The PDK used here is IHP SG13G2 with a modified .lib file: the timing, capacitance and power values were changed, while the .lef, .gds and wire RC files are unchanged. All results below are for the modified .lib, and differ from what the original PDK gives.

[config.mk]
export PLATFORM = ihp-sg13g2
export DESIGN_NAME = core_avl_arbiter
export DESIGN_NICKNAME = d
export VERILOG_FILES = /design/src/rtl/core_avl_arbiter.sv
export SDC_FILE = /design/constraint.sdc
export NUM_CORES = 1
export LEC_CHECK = 0
export BUFFER_PORTS_ARGS = -buffer_cell sg13g2_buf_2
export CORE_ASPECT_RATIO = 2
export CORE_UTILIZATION = 28
export CTS_BUF_LIST = sg13g2_buf_8
export CTS_CLUSTER_SIZE = 5
export DETAILED_ROUTE_END_ITERATION = 10
export LIB_FILES = /design/modified/sg13g2_stdcell_typ_1p20V_25C.lib
export PLACE_DENSITY = 0.87
export SYNTH_ARGS = -nofsm -noshare
export SYNTH_HDL_FRONTEND = slang
export SYNTH_SLANG_ARGS = --single-unit
[constraint.sdc]
create_clock -name clk -period 0.8 [get_ports clk]
set_input_delay 0.04 -clock clk [delete_from_list [all_inputs] [get_ports clk]]
set_output_delay 0.04 -clock clk [all_outputs]
set_load 0.03 [all_outputs]
[src/rtl/core_avl_arbiter.sv]
// Two-master Avalon-MM arbiter: instruction fetch (m0) and load/store (m1) share one
// slave port, with round-robin tie-break and a single outstanding transaction.
module core_avl_arbiter #(
  parameter int ADDR_W = 32,
  parameter int DATA_W = 32
) (
  input  logic                  clk,
  input  logic                  rest,

  input  logic [ADDR_W-1:0]     m0_address,
  input  logic                  m0_read,
  input  logic                  m0_write,
  input  logic [DATA_W-1:0]     m0_writedata,
  input  logic [DATA_W/8-1:0]   m0_byteenable,
  output logic                  m0_waitrequest,
  output logic [DATA_W-1:0]     m0_readdata,
  output logic                  m0_readdatavalid,

  input  logic [ADDR_W-1:0]     m1_address,
  input  logic                  m1_read,
  input  logic                  m1_write,
  input  logic [DATA_W-1:0]     m1_writedata,
  input  logic [DATA_W/8-1:0]   m1_byteenable,
  output logic                  m1_waitrequest,
  output logic [DATA_W-1:0]     m1_readdata,
  output logic                  m1_readdatavalid,

  output logic [ADDR_W-1:0]     s_address,
  output logic                  s_read,
  output logic                  s_write,
  output logic [DATA_W-1:0]     s_writedata,
  output logic [DATA_W/8-1:0]   s_byteenable,
  input  logic                  s_waitrequest,
  input  logic [DATA_W-1:0]     s_readdata,
  input  logic                  s_readdatavalid
);

  typedef enum logic [1:0] {
    IDLE   = 2'd0,
    CMD    = 2'd1,
    RDWAIT = 2'd2
  } state_t;

  state_t state_q, state_d;
  logic   owner_q, owner_d;
  logic   last_q,  last_d;

  logic                req0, req1;
  logic                own_read, own_write;
  logic [ADDR_W-1:0]   own_address;
  logic [DATA_W-1:0]   own_writedata;
  logic [DATA_W/8-1:0] own_byteenable;

  assign req0 = m0_read | m0_write;
  assign req1 = m1_read | m1_write;

  always_comb begin
    own_read       = owner_q ? m1_read       : m0_read;
    own_write      = owner_q ? m1_write      : m0_write;
    own_address    = owner_q ? m1_address    : m0_address;
    own_writedata  = owner_q ? m1_writedata  : m0_writedata;
    own_byteenable = owner_q ? m1_byteenable : m0_byteenable;
  end

  always_comb begin
    state_d = state_q;
    owner_d = owner_q;
    last_d  = last_q;
    unique case (state_q)
      IDLE: begin
        if (req0 && req1) begin
          owner_d = ~last_q;
          last_d  = ~last_q;
          state_d = CMD;
        end else if (req0) begin
          owner_d = 1'b0;
          state_d = CMD;
        end else if (req1) begin
          owner_d = 1'b1;
          state_d = CMD;
        end
      end
      CMD: begin
        // A write wins over a simultaneous read, so it never waits for read data.
        if (!own_read && !own_write) begin
          state_d = IDLE;
        end else if (!s_waitrequest) begin
          state_d = own_write ? IDLE : RDWAIT;
        end
      end
      RDWAIT: begin
        if (s_readdatavalid) begin
          state_d = IDLE;
        end
      end
      default: state_d = IDLE;
    endcase
  end

  always_ff @(posedge clk or negedge rest) begin
    if (!rest) begin
      state_q <= IDLE;
      owner_q <= 1'b0;
      last_q  <= 1'b1;
    end else begin
      state_q <= state_d;
      owner_q <= owner_d;
      last_q  <= last_d;
    end
  end

  always_comb begin
    s_read           = 1'b0;
    s_write          = 1'b0;
    s_address        = '0;
    s_writedata      = '0;
    s_byteenable     = '0;
    m0_waitrequest   = 1'b1;
    m1_waitrequest   = 1'b1;
    m0_readdatavalid = 1'b0;
    m1_readdatavalid = 1'b0;
    if (state_q == CMD) begin
      s_read       = own_read & ~own_write;
      s_write      = own_write;
      s_address    = own_address;
      s_writedata  = own_writedata;
      s_byteenable = own_byteenable;
      if (owner_q) m1_waitrequest = s_waitrequest;
      else         m0_waitrequest = s_waitrequest;
    end
    if (state_q == RDWAIT) begin
      m0_readdatavalid = s_readdatavalid & ~owner_q;
      m1_readdatavalid = s_readdatavalid &  owner_q;
    end
  end

  assign m0_readdata = s_readdata;
  assign m1_readdata = s_readdata;

endmodule

[ihp-sg13g2_excerpts/config.mk]
# Some lines of ihp-sg13g2/config.mk
# The design's config.mk overrides what is set with ?=.
export DONT_USE_CELLS += \
sg13g2_lgcp_1 \
sg13g2_sighold \
sg13g2_slgcp_1 \
sg13g2_dfrbp_2
export IO_PLACER_V ?= Metal2
export IO_PLACER_H ?= Metal3
export MIN_ROUTING_LAYER    ?= Metal2
export MAX_ROUTING_LAYER    ?= Metal5
[ihp-sg13g2_excerpts/tech.lef]
# Some lines of ihp-sg13g2/lef/sg13g2_tech.lef
LAYER Metal2
  TYPE ROUTING ;
  DIRECTION VERTICAL ;
  PITCH 0.48 ;
  WIDTH 0.20 ;
END Metal2
LAYER Metal3
  TYPE ROUTING ;
  DIRECTION HORIZONTAL ;
  PITCH 0.42 ;
  WIDTH 0.20 ;
END Metal3
LAYER Metal4
  TYPE ROUTING ;
  DIRECTION VERTICAL ;
  PITCH 0.48 ;
  WIDTH 0.20 ;
END Metal4
LAYER Metal5
  TYPE ROUTING ;
  DIRECTION HORIZONTAL ;
  PITCH 0.42 ;
  WIDTH 0.20 ;
END Metal5
# Some lines of ihp-sg13g2/lef/sg13g2_stdcell.lef
SITE CoreSite
  CLASS CORE ;
  SIZE 0.48 BY 3.78 ;
END CoreSite
[ihp-sg13g2_excerpts/setRC.tcl]
# Some lines of ihp-sg13g2/setRC.tcl
# kohm/um and pF/um, for estimates until the routed wires are extracted.
set_layer_rc -layer Metal2 -resistance 2.53519E-03 -capacitance 1.69121E-04
set_layer_rc -layer Metal3 -resistance 1.54329E-03 -capacitance 1.82832E-04
set_layer_rc -layer Metal4 -resistance 6.31424E-04 -capacitance 1.66454E-04
set_layer_rc -layer Metal5 -resistance 6.84051E-04 -capacitance 8.57431E-05
set_wire_rc -signal -resistance 2.07259E-03 -capacitance 1.73072E-04
set_wire_rc -clock -resistance 2.48603E-03 -capacitance 1.44812E-04
[ihp-sg13g2_excerpts/modified/cells.lib]
/* modified .lib (not the original values) */
/* Excerpt of the modified library that the flow read. It holds, for a selection of cell families,
   the type with the most instances after synthesis (run 1). It also covers part of the worst setup
   path after layout (run 1). Some of that path's arcs have their delay table, with only the index
   points near the path's slews and loads. Further tables are examples, with their first few index
   points only. Everything else is left out. */
/* /design/modified/sg13g2_stdcell_typ_1p20V_25C.lib (modified) */
library (sg13g2_stdcell_typ_1p20V_25C) {
  delay_model : table_lookup;
  capacitive_load_unit (1,pf);
  leakage_power_unit : "1pW";
  time_unit : "1ns";
  voltage_unit : "1V";
  input_threshold_pct_fall : 50;
  input_threshold_pct_rise : 50;
  nom_voltage : 1.2;
  output_threshold_pct_fall : 50;
  output_threshold_pct_rise : 50;
  slew_lower_threshold_pct_fall : 20;
  slew_lower_threshold_pct_rise : 20;
  slew_upper_threshold_pct_fall : 80;
  slew_upper_threshold_pct_rise : 80;
  power_lut_template (POWER_7x7ds1) {
    variable_1 : input_transition_time;
    variable_2 : total_output_net_capacitance;
  }
  lu_table_template (TIMING_DELAY_7x7ds1) {
    variable_1 : input_net_transition;
    variable_2 : total_output_net_capacitance;
  }
  cell (sg13g2_a21oi_1) {
    area : 9.072;
    cell_leakage_power : 80.1339;
    pin (Y) {
      direction : "output";
      function : "!((A1*A2)+B1)";
      max_capacitance : 0.3;
      timing () {
        related_pin : "A2";
        timing_sense : negative_unate;
        timing_type : combinational;
        cell_rise (TIMING_DELAY_7x7ds1) {
          index_1 ("0.0186, 0.0966, 0.174");
          index_2 ("0.001, 0.0234, 0.039");
          values ( \
            "0.0461542, 0.156619, 0.23251", \
            "0.0698246, 0.184495, 0.260505", \
            "0.0841142, 0.20788, 0.284621" \
          );
        }
      }
      internal_power () {
        related_pin : "B1";
        rise_power (POWER_7x7ds1) {
          index_1 ("0.0186, 0.0966, 0.174");
          index_2 ("0.001, 0.0234, 0.039");
          values ( \
            "0.00238116, 0.00285625, 0.00281243", \
            "0.00231805, 0.00259201, 0.00264301", \
            "0.00248156, 0.00251073, 0.00257391" \
          );
        }
      }
    }
    pin (A1) {
      direction : "input";
      capacitance : 0.00241114;
      rise_capacitance : 0.00238874;
      fall_capacitance : 0.00243354;
    }
    pin (A2) {
      direction : "input";
      capacitance : 0.00243959;
      rise_capacitance : 0.00247666;
      fall_capacitance : 0.00240253;
    }
    pin (B1) {
      direction : "input";
      capacitance : 0.00230263;
      rise_capacitance : 0.00235904;
      fall_capacitance : 0.00224623;
    }
  }
  cell (sg13g2_and3_1) {
    area : 12.7008;
    cell_leakage_power : 79.1975;
    pin (X) {
      direction : "output";
      function : "(A*B*C)";
      max_capacitance : 0.3;
      timing () {
        related_pin : "A";
        timing_sense : positive_unate;
        timing_type : combinational;
        cell_rise (TIMING_DELAY_7x7ds1) {
          index_1 ("0.0186, 0.0966, 0.174");
          index_2 ("0.001, 0.0234, 0.039");
          values ( \
            "0.108779, 0.200265, 0.25346", \
            "0.147257, 0.23936, 0.292903", \
            "0.175267, 0.269227, 0.322798" \
          );
        }
      }
    }
    pin (A) {
      direction : "input";
      capacitance : 0.00223143;
      rise_capacitance : 0.00222517;
      fall_capacitance : 0.00223769;
    }
    pin (B) {
      direction : "input";
      capacitance : 0.00221268;
      rise_capacitance : 0.00224975;
      fall_capacitance : 0.00217562;
    }
    pin (C) {
      direction : "input";
      capacitance : 0.00221978;
      rise_capacitance : 0.00226742;
      fall_capacitance : 0.00217215;
    }
  }
  cell (sg13g2_buf_1) {
    area : 7.2576;
    cell_leakage_power : 63.9839;
    pin (X) {
      direction : "output";
      function : "A";
      max_capacitance : 0.3;
      timing () {
        related_pin : "A";
        timing_sense : positive_unate;
        timing_type : combinational;
        cell_fall (TIMING_DELAY_7x7ds1) {
          index_1 ("0.0186, 0.0966");
          index_2 ("0.001, 0.0234");
          values ( \
            "0.0363618, 0.0744448", \
            "0.0589821, 0.0980738" \
          );
        }
      }
      internal_power () {
        related_pin : "A";
        rise_power (POWER_7x7ds1) {
          index_1 ("0.0186, 0.0966, 0.174");
          index_2 ("0.001, 0.0234");
          values ( \
            "0.00388581, 0.00416461", \
            "0.00370127, 0.00392979", \
            "0.00372711, 0.00389475" \
          );
        }
      }
    }
    pin (A) {
      direction : "input";
      capacitance : 0.00248973;
      rise_capacitance : 0.002522;
      fall_capacitance : 0.00245746;
    }
  }
  cell (sg13g2_buf_2) {
    area : 9.072;
    pin (X) {
      direction : "output";
      function : "A";
      max_capacitance : 0.6;
      timing () {
        related_pin : "A";
        timing_sense : positive_unate;
        timing_type : combinational;
        cell_rise (TIMING_DELAY_7x7ds1) {
          index_1 ("0.0186, 0.0966, 0.174");
          index_2 ("0.001, 0.0468");
          values ( \
            "0.0386871, 0.0870794", \
            "0.0645208, 0.113659", \
            "0.0812358, 0.131396" \
          );
        }
      }
    }
    pin (A) {
      direction : "input";
      capacitance : 0.00288119;
      rise_capacitance : 0.0029293;
      fall_capacitance : 0.00283307;
    }
  }
  cell (sg13g2_buf_8) {
    area : 23.5872;
    pin (X) {
      direction : "output";
      function : "A";
      max_capacitance : 2.4;
      timing () {
        related_pin : "A";
        timing_sense : positive_unate;
        timing_type : combinational;
        cell_fall (TIMING_DELAY_7x7ds1) {
          index_1 ("0.0186, 0.0966");
          index_2 ("0.001, 0.1872");
          values ( \
            "0.0434982, 0.088723", \
            "0.0691366, 0.115196" \
          );
        }
      }
    }
    pin (A) {
      direction : "input";
      capacitance : 0.00942236;
      rise_capacitance : 0.00957974;
      fall_capacitance : 0.00926499;
    }
  }
  cell (sg13g2_dfrbpq_1) {
    area : 48.9888;
    cell_leakage_power : 428.833;
    pin (Q) {
      direction : "output";
      function : "IQ";
      max_capacitance : 0.3;
    }
    pin (CLK) {
      direction : "input";
      capacitance : 0.00224344;
      rise_capacitance : 0.00240517;
      fall_capacitance : 0.00205475;
    }
    pin (D) {
      direction : "input";
      capacitance : 0.00114989;
      rise_capacitance : 0.00114172;
      fall_capacitance : 0.00115807;
    }
    pin (RESET_B) {
      direction : "input";
      capacitance : 0.00412019;
      rise_capacitance : 0.00412824;
      fall_capacitance : 0.00411349;
    }
    ff (IQ,IQN) {
      clear : "RESET_B'";
      clocked_on : "CLK";
      next_state : "D";
    }
  }
  cell (sg13g2_dfrbpq_2) {
    area : 50.8032;
    pin (Q) {
      direction : "output";
      function : "IQ";
      max_capacitance : 0.6;
      timing () {
        related_pin : "CLK";
        timing_sense : non_unate;
        timing_type : rising_edge;
        cell_fall (TIMING_DELAY_7x7ds1) {
          index_1 ("0.0186, 0.0966");
          index_2 ("0.001, 0.0468");
          values ( \
            "0.160124, 0.220002", \
            "0.196198, 0.256007" \
          );
        }
      }
    }
    pin (CLK) {
      direction : "input";
      capacitance : 0.00225104;
      rise_capacitance : 0.00241305;
      fall_capacitance : 0.00206203;
    }
    pin (D) {
      direction : "input";
      capacitance : 0.00115286;
      rise_capacitance : 0.0011448;
      fall_capacitance : 0.00116092;
    }
    pin (RESET_B) {
      direction : "input";
      capacitance : 0.00415588;
      rise_capacitance : 0.00416427;
      fall_capacitance : 0.00414889;
    }
    ff (IQ,IQN) {
      clear : "RESET_B'";
      clocked_on : "CLK";
      next_state : "D";
    }
  }
  cell (sg13g2_inv_1) {
    area : 5.4432;
    cell_leakage_power : 33.3917;
    pin (Y) {
      direction : "output";
      function : "!(A)";
      max_capacitance : 0.3;
      timing () {
        related_pin : "A";
        timing_sense : negative_unate;
        timing_type : combinational;
        cell_rise (TIMING_DELAY_7x7ds1) {
          index_1 ("0.0186, 0.0966");
          index_2 ("0.001, 0.0234, 0.039");
          values ( \
            "0.0162461, 0.0670686, 0.101228", \
            "0.0314684, 0.100629, 0.13615" \
          );
        }
      }
    }
    pin (A) {
      direction : "input";
      capacitance : 0.00260938;
      rise_capacitance : 0.00265647;
      fall_capacitance : 0.0025623;
    }
  }
  cell (sg13g2_nand2b_1) {
    area : 9.072;
    cell_leakage_power : 95.1773;
    pin (Y) {
      direction : "output";
      function : "!(!A_N*B)";
      max_capacitance : 0.3;
      timing () {
        related_pin : "A_N";
        timing_sense : positive_unate;
        timing_type : combinational;
        cell_fall (TIMING_DELAY_7x7ds1) {
          index_1 ("0.0186, 0.0966");
          index_2 ("0.001, 0.0234");
          values ( \
            "0.0482407, 0.122188", \
            "0.0730407, 0.147445" \
          );
        }
      }
      internal_power () {
        related_pin : "B";
        rise_power (POWER_7x7ds1) {
          index_1 ("0.0186, 0.0966");
          index_2 ("0.001, 0.0234, 0.039");
          values ( \
            "0.00254635, 0.00273719, 0.00270454", \
            "0.00236604, 0.00257279, 0.0026029" \
          );
        }
      }
    }
    pin (A_N) {
      direction : "input";
      capacitance : 0.00228702;
      rise_capacitance : 0.00231754;
      fall_capacitance : 0.00225651;
    }
    pin (B) {
      direction : "input";
      capacitance : 0.00308588;
      rise_capacitance : 0.00320658;
      fall_capacitance : 0.00296518;
    }
  }
  cell (sg13g2_nor2_1) {
    area : 7.2576;
    cell_leakage_power : 77.1189;
    pin (Y) {
      direction : "output";
      function : "!(A+B)";
      max_capacitance : 0.3;
      timing () {
        related_pin : "A";
        timing_sense : negative_unate;
        timing_type : combinational;
        cell_rise (TIMING_DELAY_7x7ds1) {
          index_1 ("0.0186, 0.0966, 0.174");
          index_2 ("0.001, 0.0234, 0.039");
          values ( \
            "0.049918, 0.205771, 0.312608", \
            "0.0780766, 0.242808, 0.350004", \
            "0.0933769, 0.275123, 0.383687" \
          );
        }
      }
    }
    pin (A) {
      direction : "input";
      capacitance : 0.00258458;
      rise_capacitance : 0.00256035;
      fall_capacitance : 0.0026088;
    }
    pin (B) {
      direction : "input";
      capacitance : 0.0024812;
      rise_capacitance : 0.00254385;
      fall_capacitance : 0.00241854;
    }
  }
  cell (sg13g2_o21ai_1) {
    area : 9.072;
    cell_leakage_power : 110.177;
    pin (Y) {
      direction : "output";
      function : "!((A1+A2)*B1)";
      max_capacitance : 0.3;
      timing () {
        related_pin : "A1";
        timing_sense : negative_unate;
        timing_type : combinational;
        cell_rise (TIMING_DELAY_7x7ds1) {
          index_1 ("0.0186, 0.0966, 0.174");
          index_2 ("0.001, 0.0234");
          values ( \
            "0.0594889, 0.199028", \
            "0.08486, 0.227868", \
            "0.101357, 0.252551" \
          );
        }
      }
    }
    pin (A1) {
      direction : "input";
      capacitance : 0.0032704;
      rise_capacitance : 0.00336025;
      fall_capacitance : 0.00318055;
    }
    pin (A2) {
      direction : "input";
      capacitance : 0.00324038;
      rise_capacitance : 0.00342171;
      fall_capacitance : 0.00305905;
    }
    pin (B1) {
      direction : "input";
      capacitance : 0.00311334;
      rise_capacitance : 0.00320063;
      fall_capacitance : 0.00302605;
    }
  }
  cell (sg13g2_or2_1) {
    area : 9.072;
    cell_leakage_power : 63.1923;
    pin (X) {
      direction : "output";
      function : "(A+B)";
      max_capacitance : 0.3;
      timing () {
        related_pin : "A";
        timing_sense : positive_unate;
        timing_type : combinational;
        cell_rise (TIMING_DELAY_7x7ds1) {
          index_1 ("0.0186, 0.0966, 0.174");
          index_2 ("0.001, 0.0234");
          values ( \
            "0.0445297, 0.0966494", \
            "0.073889, 0.126422", \
            "0.0928226, 0.146043" \
          );
        }
      }
    }
    pin (A) {
      direction : "input";
      capacitance : 0.00224656;
      rise_capacitance : 0.00223796;
      fall_capacitance : 0.00225515;
    }
    pin (B) {
      direction : "input";
      capacitance : 0.00209038;
      rise_capacitance : 0.00213755;
      fall_capacitance : 0.0020432;
    }
  }
  cell (sg13g2_xnor2_1) {
    area : 14.5152;
    cell_leakage_power : 101.279;
    pin (Y) {
      direction : "output";
      function : "!(A^B)";
      max_capacitance : 0.3;
      timing () {
        related_pin : "A";
        timing_sense : non_unate;
        timing_type : combinational;
        cell_rise (TIMING_DELAY_7x7ds1) {
          index_1 ("0.0186, 0.0966, 0.174");
          index_2 ("0.001, 0.0234");
          values ( \
            "0.0576599, 0.1976", \
            "0.0868541, 0.231698", \
            "0.10499, 0.261149" \
          );
        }
      }
    }
    pin (A) {
      direction : "input";
      capacitance : 0.00556557;
      rise_capacitance : 0.00559843;
      fall_capacitance : 0.00553271;
    }
    pin (B) {
      direction : "input";
      capacitance : 0.00503743;
      rise_capacitance : 0.00505851;
      fall_capacitance : 0.00501634;
    }
  }
}
The following results are with the modified .lib, not the original.
Cells and area after synthesis (run 1), for the excerpt's cell types
{"cell_type": "nand2b_1", "count": 72, "area_um2": 653.2}
{"cell_type": "a21oi_1", "count": 71, "area_um2": 644.1}
{"cell_type": "buf_1", "count": 64, "area_um2": 464.5}
{"cell_type": "buf_2", "count": 22, "area_um2": 199.6}
{"cell_type": "dfrbpq_1", "count": 4, "area_um2": 196.0}
{"cell_type": "nor2_1", "count": 4, "area_um2": 29.0}
{"cell_type": "o21ai_1", "count": 3, "area_um2": 27.2}
{"cell_type": "or2_1", "count": 3, "area_um2": 27.2}
{"cell_type": "buf_8", "count": 1, "area_um2": 23.6}
{"cell_type": "xnor2_1", "count": 1, "area_um2": 14.5}
{"cell_type": "and3_1", "count": 1, "area_um2": 12.7}
{"cell_type": "inv_1", "count": 1, "area_um2": 5.4}
{"cell_type": "other types (8)", "count": 82, "area_um2": 629.5}
{"cell_type": "total", "count": 329, "area_um2": 2926.6}

Worst setup path after layout (run 1), arc by arc
Loads are pin plus wire capacitance. Wire resistance can move a delay away from a plain table lookup.
{"block": "layout_path_start", "kind": "register to output", "launch_clock_arrival_ns": 0.0789}
{"cell_type": "dfrbpq_2", "pins": "CLK->Q", "edges": "rise->fall", "wire_delay_in_ns": 0.0000, "input_transition_ns": 0.0118, "fanout": 5, "load_pF": 0.0323, "arc_delay_ns": 0.1977, "t_out_ns": 0.2766}
{"cell_type": "buf_8", "pins": "A->X", "edges": "fall->fall", "wire_delay_in_ns": 0.0005, "input_transition_ns": 0.0595, "fanout": 8, "load_pF": 0.0374, "arc_delay_ns": 0.0655, "t_out_ns": 0.3426}
{"cell_type": "buf_2", "pins": "A->X", "edges": "fall->fall", "wire_delay_in_ns": 0.0006, "input_transition_ns": 0.0206, "fanout": 8, "load_pF": 0.0295, "arc_delay_ns": 0.0690, "t_out_ns": 0.4122}
{"cell_type": "buf_1", "pins": "A->X", "edges": "fall->fall", "wire_delay_in_ns": 0.0002, "input_transition_ns": 0.0393, "fanout": 5, "load_pF": 0.0165, "arc_delay_ns": 0.0688, "t_out_ns": 0.4813}
{"cell_type": "nand2b_1", "pins": "A_N->Y", "edges": "fall->fall", "wire_delay_in_ns": 0.0001, "input_transition_ns": 0.0411, "fanout": 1, "load_pF": 0.0066, "arc_delay_ns": 0.0738, "t_out_ns": 0.5552}
{"cell_type": "a21oi_1", "pins": "A2->Y", "edges": "fall->rise", "wire_delay_in_ns": 0.0001, "input_transition_ns": 0.0395, "fanout": 1, "load_pF": 0.0044, "arc_delay_ns": 0.0693, "t_out_ns": 0.6245}
{"cell_type": "buf_2", "pins": "A->X", "edges": "rise->rise", "wire_delay_in_ns": 0.0000, "input_transition_ns": 0.0529, "fanout": 1, "load_pF": 0.0339, "arc_delay_ns": 0.0847, "t_out_ns": 0.7093}
{"block": "layout_capture", "arrival_time_ns": 0.7097, "t_required_ns": 0.7600, "path_slack_ns": 0.0503}

The following results are with the modified .lib, not the original.
==> run summary, run 1 <==
Hold/Removal Path Class -> input port to output pin
Internal -> 2890 uW
CP Cell Sequence -> buf_8 -> buf_2 -> buf_1 -> nand2b_1 -> a21oi_1 -> buf_2
Placed Cells incl. Taps -> 499
largest family of logic cells by synthesized area -> simple AND/OR/NAND/NOR gates
Initial Util -> 0.2906
Yosys warnings -> 1
total of max-cap violations -> 0
PortBufs -> 217
outcome -> completed
critical path capture point type -> output pin
Synth Area per Inst -> 8.896 um2
Vias -> 2570
Avg WL per Cell -> 24.92 um
FF-to-FF path depth -> 5
largest fanout on the critical path -> 8
post-synthesis xor/xnor area fraction -> 0.004960
Final setup viols -> 0
GRT Total Usage -> 0.08019
reg-to-reg endpoint -> state_q[0]$_DFFE_PN0P_
Comb pwr share -> 0.884
Die Height -> 179.6 um
NumNets Final -> 680
mux cell area share after synthesis -> 0
Flop pwr share -> 0.078
share of cells above drive strength 1 -> 0.5120
drt pass-1 iters -> 4
Reg clk slew, reported paths -> 0.01 ns
Compound-Gate Fraction of Synth Area -> 0.2368
Syn Inst Count -> 329
post-synthesis sequential area ratio -> 0.06696
drt drc -> 0
Power Dens Cells -> 1407 mW/mm2
register bit total from synthesis -> 4
clk buf depth -> 2
setup bufs post-CTS -> 0
post-synthesis simple-gate area fraction -> 0.4495
Die W -> 107.3 um
maximum clock frequency -> 1334 MHz
Core ar. -> 0.01007 mm2
WHS Path Cells -> 0
DR vias/cell -> 5.120
DP HPWL -> 11.26 mm
Post-CTS Resized -> 3
Cell Rows -> 37
final hold vios -> 0
CTS tree -> done
synthesized net count -> 505
# H-tree levels -> 1
Final Instance Count excl. Fillers -> 502
diodes inserted -> 0
first-pass GRT wire length -> 16.93 mm
delay-heaviest family, CP -> buffers and inverters
I/O pin cnt -> 314
Synth cell types -> 20
Slew Viols, Final -> 0
pin slew with the least headroom to its limit -> 0.1105 ns
vias in the first global route -> 2430
worst-case clock skew -> 0.0001227 ns
Post-CTS Hold Buffers -> 0
Endpoint, Worst Hold -> m0_readdata[17]
Leak -> 0.2292 uW
R2R Path Start -> owner_q$_DFFE_PN0P_
final worst-path cycle share -> 0.9371
R2R setup slack -> 0.14 ns
pins over their fanout limit -> 0
largest net degree at the start of global routing -> 9
Sw Ratio -> 0.5648
Syn Std Cell Area -> 0.002927 mm2
Largest stage delay, worst path -> 0.20 ns
final wirelength -> 12.51 mm
CP required -> 0.76 ns
Clk pwr share -> 0.038
CTS Root Cell -> buf_8
GPL Wtd Cong -> 0.6050
hold_sp -> s_readdata[17]
VDD IR-drop max -> 15150 uV
Worst Path Class, Setup -> register to output pin
Period minus WS final -> 0.7497 ns
sw power -> 3751 uW
Final ANT Viol Nets -> 0
CP most frequent cell -> buf_2
Tapcells -> 0
CP Launch Type -> register
die area -> 0.01927 mm2
gr ovfl total -> 0
Buf+Inv Stages, Crit Path -> 4
TritonCTS Buffers -> 3
antenna violations before repair -> 0
TritonCTS sink count -> 4
Clock Latency Late Sink -> 0.08 ns
CP max stage cell -> dfrbpq_2
Fin Setup TNS -> 0 ns
relative slew slack -> 0.9559
critical path arrival -> 0.71 ns
DRT iter0 DRCs -> 128
P&R area growth vs syn -> 61.31%
-- registers in the layout, summed over array words and instances (netlist names) --
register	flops
last_q	1
state_q	2
owner_q	1
-- cells by family after synthesis --
family / after synthesis
AOI/OAI and AO/OA: 76
xor gates and xnor gates: 1
buffers and inverters: 89
DFF: 4
and+or+nand+nor: 159
-- worst register-to-register path, stage delays in order (launching register included) --
cell and delay (ns):
dfrbpq_2 0.20, buf_8 0.06, buf_2 0.06, nor2b_1 0.07
a22oi_1 0.06, a21oi_1 0.08
-- per-stage QoR --
step	hold slack [ns]	worst slack [ns]	util	instance area [um2]	total power [uW]
after floorplan	0.1331	0.1306	-	2927	4654
after global placement	0.08016	0.1088	0.4524	4556	6067
after detailed placement	0.08016	0.06703	0.4524	4556	6188
after CTS	0.08016	0.0005448	0.4600	4632	6485
after global routing	0.08029	-0.01000	0.4688	4721	7080
final	0.08003	0.05029	0.4688	4721	6641
-- layout make-up --
cell class / count / area (um2)
fillers: 653 / 5349
multi-input cells: 236 / 2061
inverters: 1 / 5.443
clock buffers: 3 / 70.76
repair buffers: 258 / 2382
flip-flops and latches: 4 / 201.4
-- synth_stat cells --
master,count,area (um2)
dfrbpq_1,4,196.0
and3_1,1,12.70
nor2_2,1,10.89
and2_1,1,9.072
a22oi_1,2,21.70
a21oi_1,71,644.1
buf_2,22,199.6
or2_1,3,27.22
buf_1,64,464.5
buf_8,1,23.59
inv_1,1,5.443
xnor2_1,1,14.52
nand3_1,2,18.14
nand2_1,71,515.3
nand2b_1,72,653.2
nor2b_1,3,27.22
nor2_1,4,29.03
buf_4,1,14.52
nor2b_2,1,12.70
o21ai_1,3,27.22
-- power groups by stage --
stage	combinational [uW]	sequential, uW	clock (uW)
after floorplan	4170	481	0
after global placement	5570	496	0
after detailed placement	5690	503	0
after CTS	5710	512	260
after global routing	6280	533	272
final	5870	517	255
-- routing by layer --
layer / up-vias / GRT usage / wire (um)
Metal5: - / 0 / 11
Metal4: 2 / 0.01274 / 542
Metal3: 101 / 0.1107 / 5312
Metal2: 1136 / 0.2088 / 6643
Metal1: 1331 / - / -
-- worst max path at each step --
| stage | from | slack [ns] | cells past startpoint | end |
|---|---|---|---|---|
| floorplan | owner_q$_DFFE_PN0P_ | 0.13 | 3 | s_read |
| global placement | owner_q$_DFFE_PN0P_ | 0.11 | 6 | s_address[25] |
| global route | owner_q$_DFFE_PN0P_ | -0.01 | 6 | s_writedata[12] |
| detailed placement | owner_q$_DFFE_PN0P_ | 0.07 | 6 | s_address[26] |
| CTS | state_q[1]$_DFFE_PN0P_ | 0.0005 | 6 | s_byteenable[0] |
| finish | owner_q$_DFFE_PN0P_ | 0.05 | 6 | s_writedata[23] |
-- placed cells by master (no fill, tap or decap), types with 4 or more instances in the layout --
cell type	count
buf_2	234
buf_4	5
a21oi_2	7
buf_1	16
nor2_1	4
buf_8	6
nand2b_1	72
a21oi_1	64
nand2_1	71
(Power assumes the default switching activity.)
==> run 2, diff against run 1 <==
CELL_PAD_IN_SITES_DETAIL_PLACEMENT = 0   (was not set)
CELL_PAD_IN_SITES_GLOBAL_PLACEMENT = 2   (was not set)
CORE_UTILIZATION = 11   (was 28)
PLACE_DENSITY = 0.88   (was 0.87)
The following results are with the modified .lib, not the original.
==> run 2 against run 1 <==
  * Hold slack about the same
  * Maximum frequency shrank 0.97%
  * Wire length up 17%
  * Clock skew hardly changed
  * Power grew 2.6%
  * Global-route usage decreased by 3.5 points
  * Register-to-register slack improved by 0.02 ns
  * Critical path depth did not move
  * Via count is 0.27% higher
  * Largest cell class unchanged
  * Largest power group unchanged
  * Highest routed layer unchanged
==> run summary, run 2 (same netlist as run 1, synthesis figures left out) <==
total of max-cap violations -> 0
Period minus WS final -> 0.7570 ns
Filler cells -> 1987
CP required -> 0.76 ns
antenna violations before repair -> 0
Final ANT Viol Nets -> 0
Buf+Inv Stages, Crit Path -> 4
Hold/Removal Path Class -> input port to output pin
DP HPWL -> 13.26 mm
final hold vios -> 0
Largest regs -> state_q (2), last_q (1), owner_q (1)
critical path capture point type -> output pin
Metal2 wire length -> 6.954 mm
Metal3 routed WL -> 6.922 mm
GRT Total Usage -> 0.04500
CP most frequent cell -> buf_2
relative slew slack -> 0.9595
CP max stage cell -> dfrbpq_1
share of cells above drive strength 1 -> 0.4902
NumNets Final -> 686
diodes inserted -> 0
Leak -> 0.8344 uW
Core ar. -> 0.02602 mm2
TritonCTS Buffers -> 3
Vias -> 2577
DR vias/cell -> 5.073
Worst Path Class, Setup -> register to output pin
wire length on Metal4 -> 786 um
PortBufs -> 217
pins over their fanout limit -> 0
TritonCTS sink count -> 4
Tapcells -> 0
Die W -> 150.3 um
worst hold slack -> 0.08003 ns
GPL Wtd Cong -> 0.5984
Final Cell Area -> 0.004759 mm2
CP Cell Sequence -> buf_4 -> buf_2 -> buf_1 -> nand2_1 -> a21oi_1 -> buf_2
Slew Viols, Final -> 0
Clock Latency Late Sink -> 0.08 ns
VDD IR-drop max -> 9337 uV
CTS Root Cell -> buf_8
Reg clk slew, reported paths -> 0.01 ns
delay-heaviest family, CP -> buffers and inverters
final worst-path cycle share -> 0.9463
largest fanout on the critical path -> 6
Die Height -> 265.7 um
gr ovfl total -> 0
Final Util -> 0.1829
final wirelength -> 14.67 mm
unrepaired setup endpoints after global routing -> yes
Largest stage delay, worst path -> 0.17 ns
Final setup viols -> 0
max reg flops -> 2
most frequent cells in the layout -> 231 x buf_2, 72 x nand2b_1, 71 x nand2_1, 70 x a21oi_1, 21 x buf_1
largest reg by FF count -> state_q
# H-tree levels -> 1
I/O pin cnt -> 314
CTS tree -> done
Power Dens Cells -> 1432 mW/mm2
Fin Setup TNS -> 0 ns
placed inst area -> 0.004639 mm2
Cell Rows -> 60
commonest non-fill, non-tap cell in the layout -> buf_2
Post-CTS Hold Buffers -> 0
pin slew with the least headroom to its limit -> 0.1015 ns
vias in the first global route -> 2580
first-pass GRT wire length -> 19.69 mm
outcome -> completed
drt pass-1 iters -> 4
critical path arrival -> 0.72 ns
clk buf depth -> 2
die area -> 0.03994 mm2
largest net degree at the start of global routing -> 9
maximum clock frequency -> 1321 MHz
P&R area growth vs syn -> 62.62%
Avg WL per Cell -> 28.88 um
Initial Util -> 0.1125
worst-case clock skew -> 0.0003445 ns
DRT iter0 DRCs -> 98
Overall Power -> 6814 uW
drt drc -> 0
CP Launch Type -> register
-- run 2: cell count changes in the layout (fill, tap and decap cells not counted), sizes merged --
cell	previous run	this run
buf	261	267
-- run 2: where the power goes --
group	switching [uW]	internal (uW)	total (uW)
clock	68.2	186	255
sequential	28.6	440	469
combinational	3770	2320	6090
-- run 2: per-layer routing --
metal | share of wire | vias to the layer above | track usage
Metal1 | - | 1343 | -
Metal2 | 0.47 | 1117 | 0.1078
Metal3 | 0.47 | 113 | 0.06861
Metal4 | 0.054 | 4 | 0.008177
Metal5 | 0.00048 | - | 0
-- run 2: area by class of cell --
| class | count | area [um2] | share of cell area |
|---|---|---|---|
| repair buffers | 264 | 2459 | 0.5166 |
| multi-input cells | 236 | 2029 | 0.4262 |
| flip-flops and latches | 4 | 196.0 | 0.04117 |
| clock buffers | 3 | 70.76 | 0.01487 |
| inverters | 1 | 5.443 | 0.001144 |
-- run 2: path summary, 6_finish.rpt --
check,startpoint,endpoint,slack [ns],cells past startpoint
min in group asynchronous,rest,last_q$_DFFE_PN1P_,0.12,1
max,owner_q$_DFFE_PN0P_,s_address[6],0.04,6
max in group asynchronous,rest,state_q[0]$_DFFE_PN0P_,0.66,1
max reg2reg,owner_q$_DFFE_PN0P_,state_q[1]$_DFFE_PN0P_,0.16,4
min reg2reg,last_q$_DFFE_PN1P_,last_q$_DFFE_PN1P_,0.27,1
min,s_readdata[30],m0_readdata[30],0.08,0
-- run 2: stage by stage --
stage | worst slack [ns] | std cells
2_1_floorplan | 0.1306 | 329
3_3_place_gp | 0.05568 | 504
3_5_place_dp | 0.05042 | 504
4_1_cts | 0.005473 | 508
5_1_grt | -0.01869 | 508
6_report | 0.04298 | 508
-- run 2: what timing repair did --
item / CTS / global route
setup buffers: 1 / 0
pin swaps: 0 / 1
setup endpoints to repair: 51 / 33
gates resized for setup: 0 / 13
==> run 3, diff against run 2 <==
PLACE_DENSITY = 0.81   (was 0.88)
The following results are with the modified .lib, not the original.
==> run 3 against run 2 <==
  * Final cell count shrank 0.79%
  * Clock power hardly changed
  * Power down 0.53%
  * Flip-flop and latch count unchanged
  * Maximum frequency up 2.6%
  * Critical path type unchanged
  * Largest cell class unchanged
  * Highest routed layer is now Metal4
==> run summary, run 3 (same netlist as run 1, synthesis figures left out) <==
outcome -> completed
drt drc -> 0
Largest regs -> state_q (2), last_q (1), owner_q (1)
largest reg by FF count -> state_q
Cell Rows -> 60
P&R area growth vs syn -> 61.13%
Die W -> 150.3 um
NumNets Final -> 682
vias in the first global route -> 2469
Tapcells -> 0
Reg clk slew, reported paths -> 0.01 ns
Flop pwr share -> 0.075
Placed Cells incl. Taps -> 501
Clk pwr share -> 0.038
total of max-cap violations -> 0
worst hold slack -> 0.08003 ns
final hold vios -> 0
Final Instance Count excl. Fillers -> 504
# H-tree levels -> 1
gr ovfl total -> 0
Post-CTS Resized -> 2
final wirelength -> 14.26 mm
TritonCTS Buffers -> 3
Post-CTS Hold Buffers -> 0
Final setup viols -> 0
largest fanout on the critical path -> 8
Internal -> 2904 uW
Worst Path Class, Setup -> register to output pin
Slew Viols, Final -> 0
relative slew slack -> 0.9609
Vias -> 2525
Period minus WS final -> 0.7381 ns
max reg flops -> 2
CP required -> 0.76 ns
Overall Power -> 6777 uW
drt pass-1 iters -> 4
Comb pwr share -> 0.888
DR vias/cell -> 5.010
CTS tree -> done
Initial Util -> 0.1125
Fin Setup TNS -> 0 ns
maximum clock frequency -> 1355 MHz
unrepaired setup endpoints after global routing -> no
Die Height -> 265.7 um
VDD IR-drop max -> 15680 uV
pin slew with the least headroom to its limit -> 0.09794 ns
first-pass GRT wire length -> 19.31 mm
most frequent cells in the layout -> 232 x buf_2, 72 x nand2b_1, 71 x nand2_1, 70 x a21oi_1, 19 x buf_1
PortBufs -> 217
critical path capture point type -> output pin
Hold/Removal Path Class -> input port to output pin
Avg WL per Cell -> 28.29 um
CP Launch Type -> register
final worst-path cycle share -> 0.9226
Leak -> 0.8344 uW
worst-case clock skew -> 0.0003700 ns
GPL Wtd Cong -> 0.6228
sw power -> 3872 uW
R2R setup slack -> 0.12 ns
share of cells above drive strength 1 -> 0.4960
die area -> 0.03994 mm2
pins over their fanout limit -> 0
critical path arrival -> 0.70 ns
TritonCTS sink count -> 4
clk buf depth -> 2
Power Dens Cells -> 1437 mW/mm2
DRT iter0 DRCs -> 128
Clock Latency Late Sink -> 0.08 ns
Filler cells -> 1992
commonest non-fill, non-tap cell in the layout -> buf_2
Final ANT Viol Nets -> 0
setup bufs post-CTS -> 0
diodes inserted -> 0
antenna violations before repair -> 0
DP HPWL -> 12.95 mm
GRT Total Usage -> 0.04368
Sw Ratio -> 0.5713
Core ar. -> 0.02602 mm2
largest net degree at the start of global routing -> 9
I/O pin cnt -> 314
CTS Root Cell -> buf_8
[run 3: cell types whose count changed in the layout (fill, tap and decap cells not counted)]
cell      previous run  this run
buf_2              231       232
dfrbpq_1             4         1
dfrbpq_2             0         3
buf_4                8         5
buf_1               21        19
[run 3: stage by stage]
step | utilization | instance area, um2 | setup WS, ns
floorplan | - | 2927 | 0.1306
detailed placement | 0.1772 | 4610 | 0.08988
global placement | 0.1772 | 4610 | 0.08623
finish | 0.1812 | 4716 | 0.06190
global route | 0.1812 | 4716 | 0.005564
CTS | 0.1801 | 4685 | 0.01421
[run 3: final cells by class]
class                      instances  area [um2]  area share
timing repair buffer             260        2410      0.5110
multi-input combinational        236        2029      0.4302
sequential                         4       201.4     0.04271
clock buffer                       3       70.76     0.01501
inverter                           1       5.443    0.001154
[run 3: per-layer routing]
layer | global-route usage | up-vias | wire [um]
Metal1 | - | 1336 | -
Metal2 | 0.1100 | 1102 | 7153
Metal3 | 0.06547 | 87 | 6594
Metal4 | 0.003920 | 0 | 508
Metal5 | 0 | - | 0
[run 3: power by group through the flow]
stage / Combinational [uW] / Clock, uW / Sequential (uW)
floorplan: 4170 / 0 / 481
global placement: 6060 / 0 / 489
detailed placement: 6030 / 0 / 492
CTS: 6050 / 262 / 493
global route: 6570 / 270 / 514
finish: 6020 / 257 / 505
[run 3: path summary, 6_finish.rpt]
| kind | cells past startpoint | to | start |
|---|---|---|---|
| max in group asynchronous | 1 | state_q[1]$_DFFE_PN0P_ | rest |
| min in group asynchronous | 1 | last_q$_DFFE_PN1P_ | rest |
| worst min-delay path | 0 | m0_readdata[16] | s_readdata[16] |
| worst max register to register | 5 | state_q[0]$_DFFE_PN0P_ | owner_q$_DFFE_PN0P_ |
| worst max-delay path | 6 | s_address[10] | owner_q$_DFFE_PN0P_ |
| worst min register to register | 1 | state_q[0]$_DFFE_PN0P_ | state_q[1]$_DFFE_PN0P_ |
[run 3: critical path, stage by stage, from the launching register on]
cell      delay, ns
dfrbpq_2       0.18
buf_8          0.06
buf_2          0.08
buf_1          0.06
nand2b_1       0.06
a21oi_1        0.08
buf_2          0.09
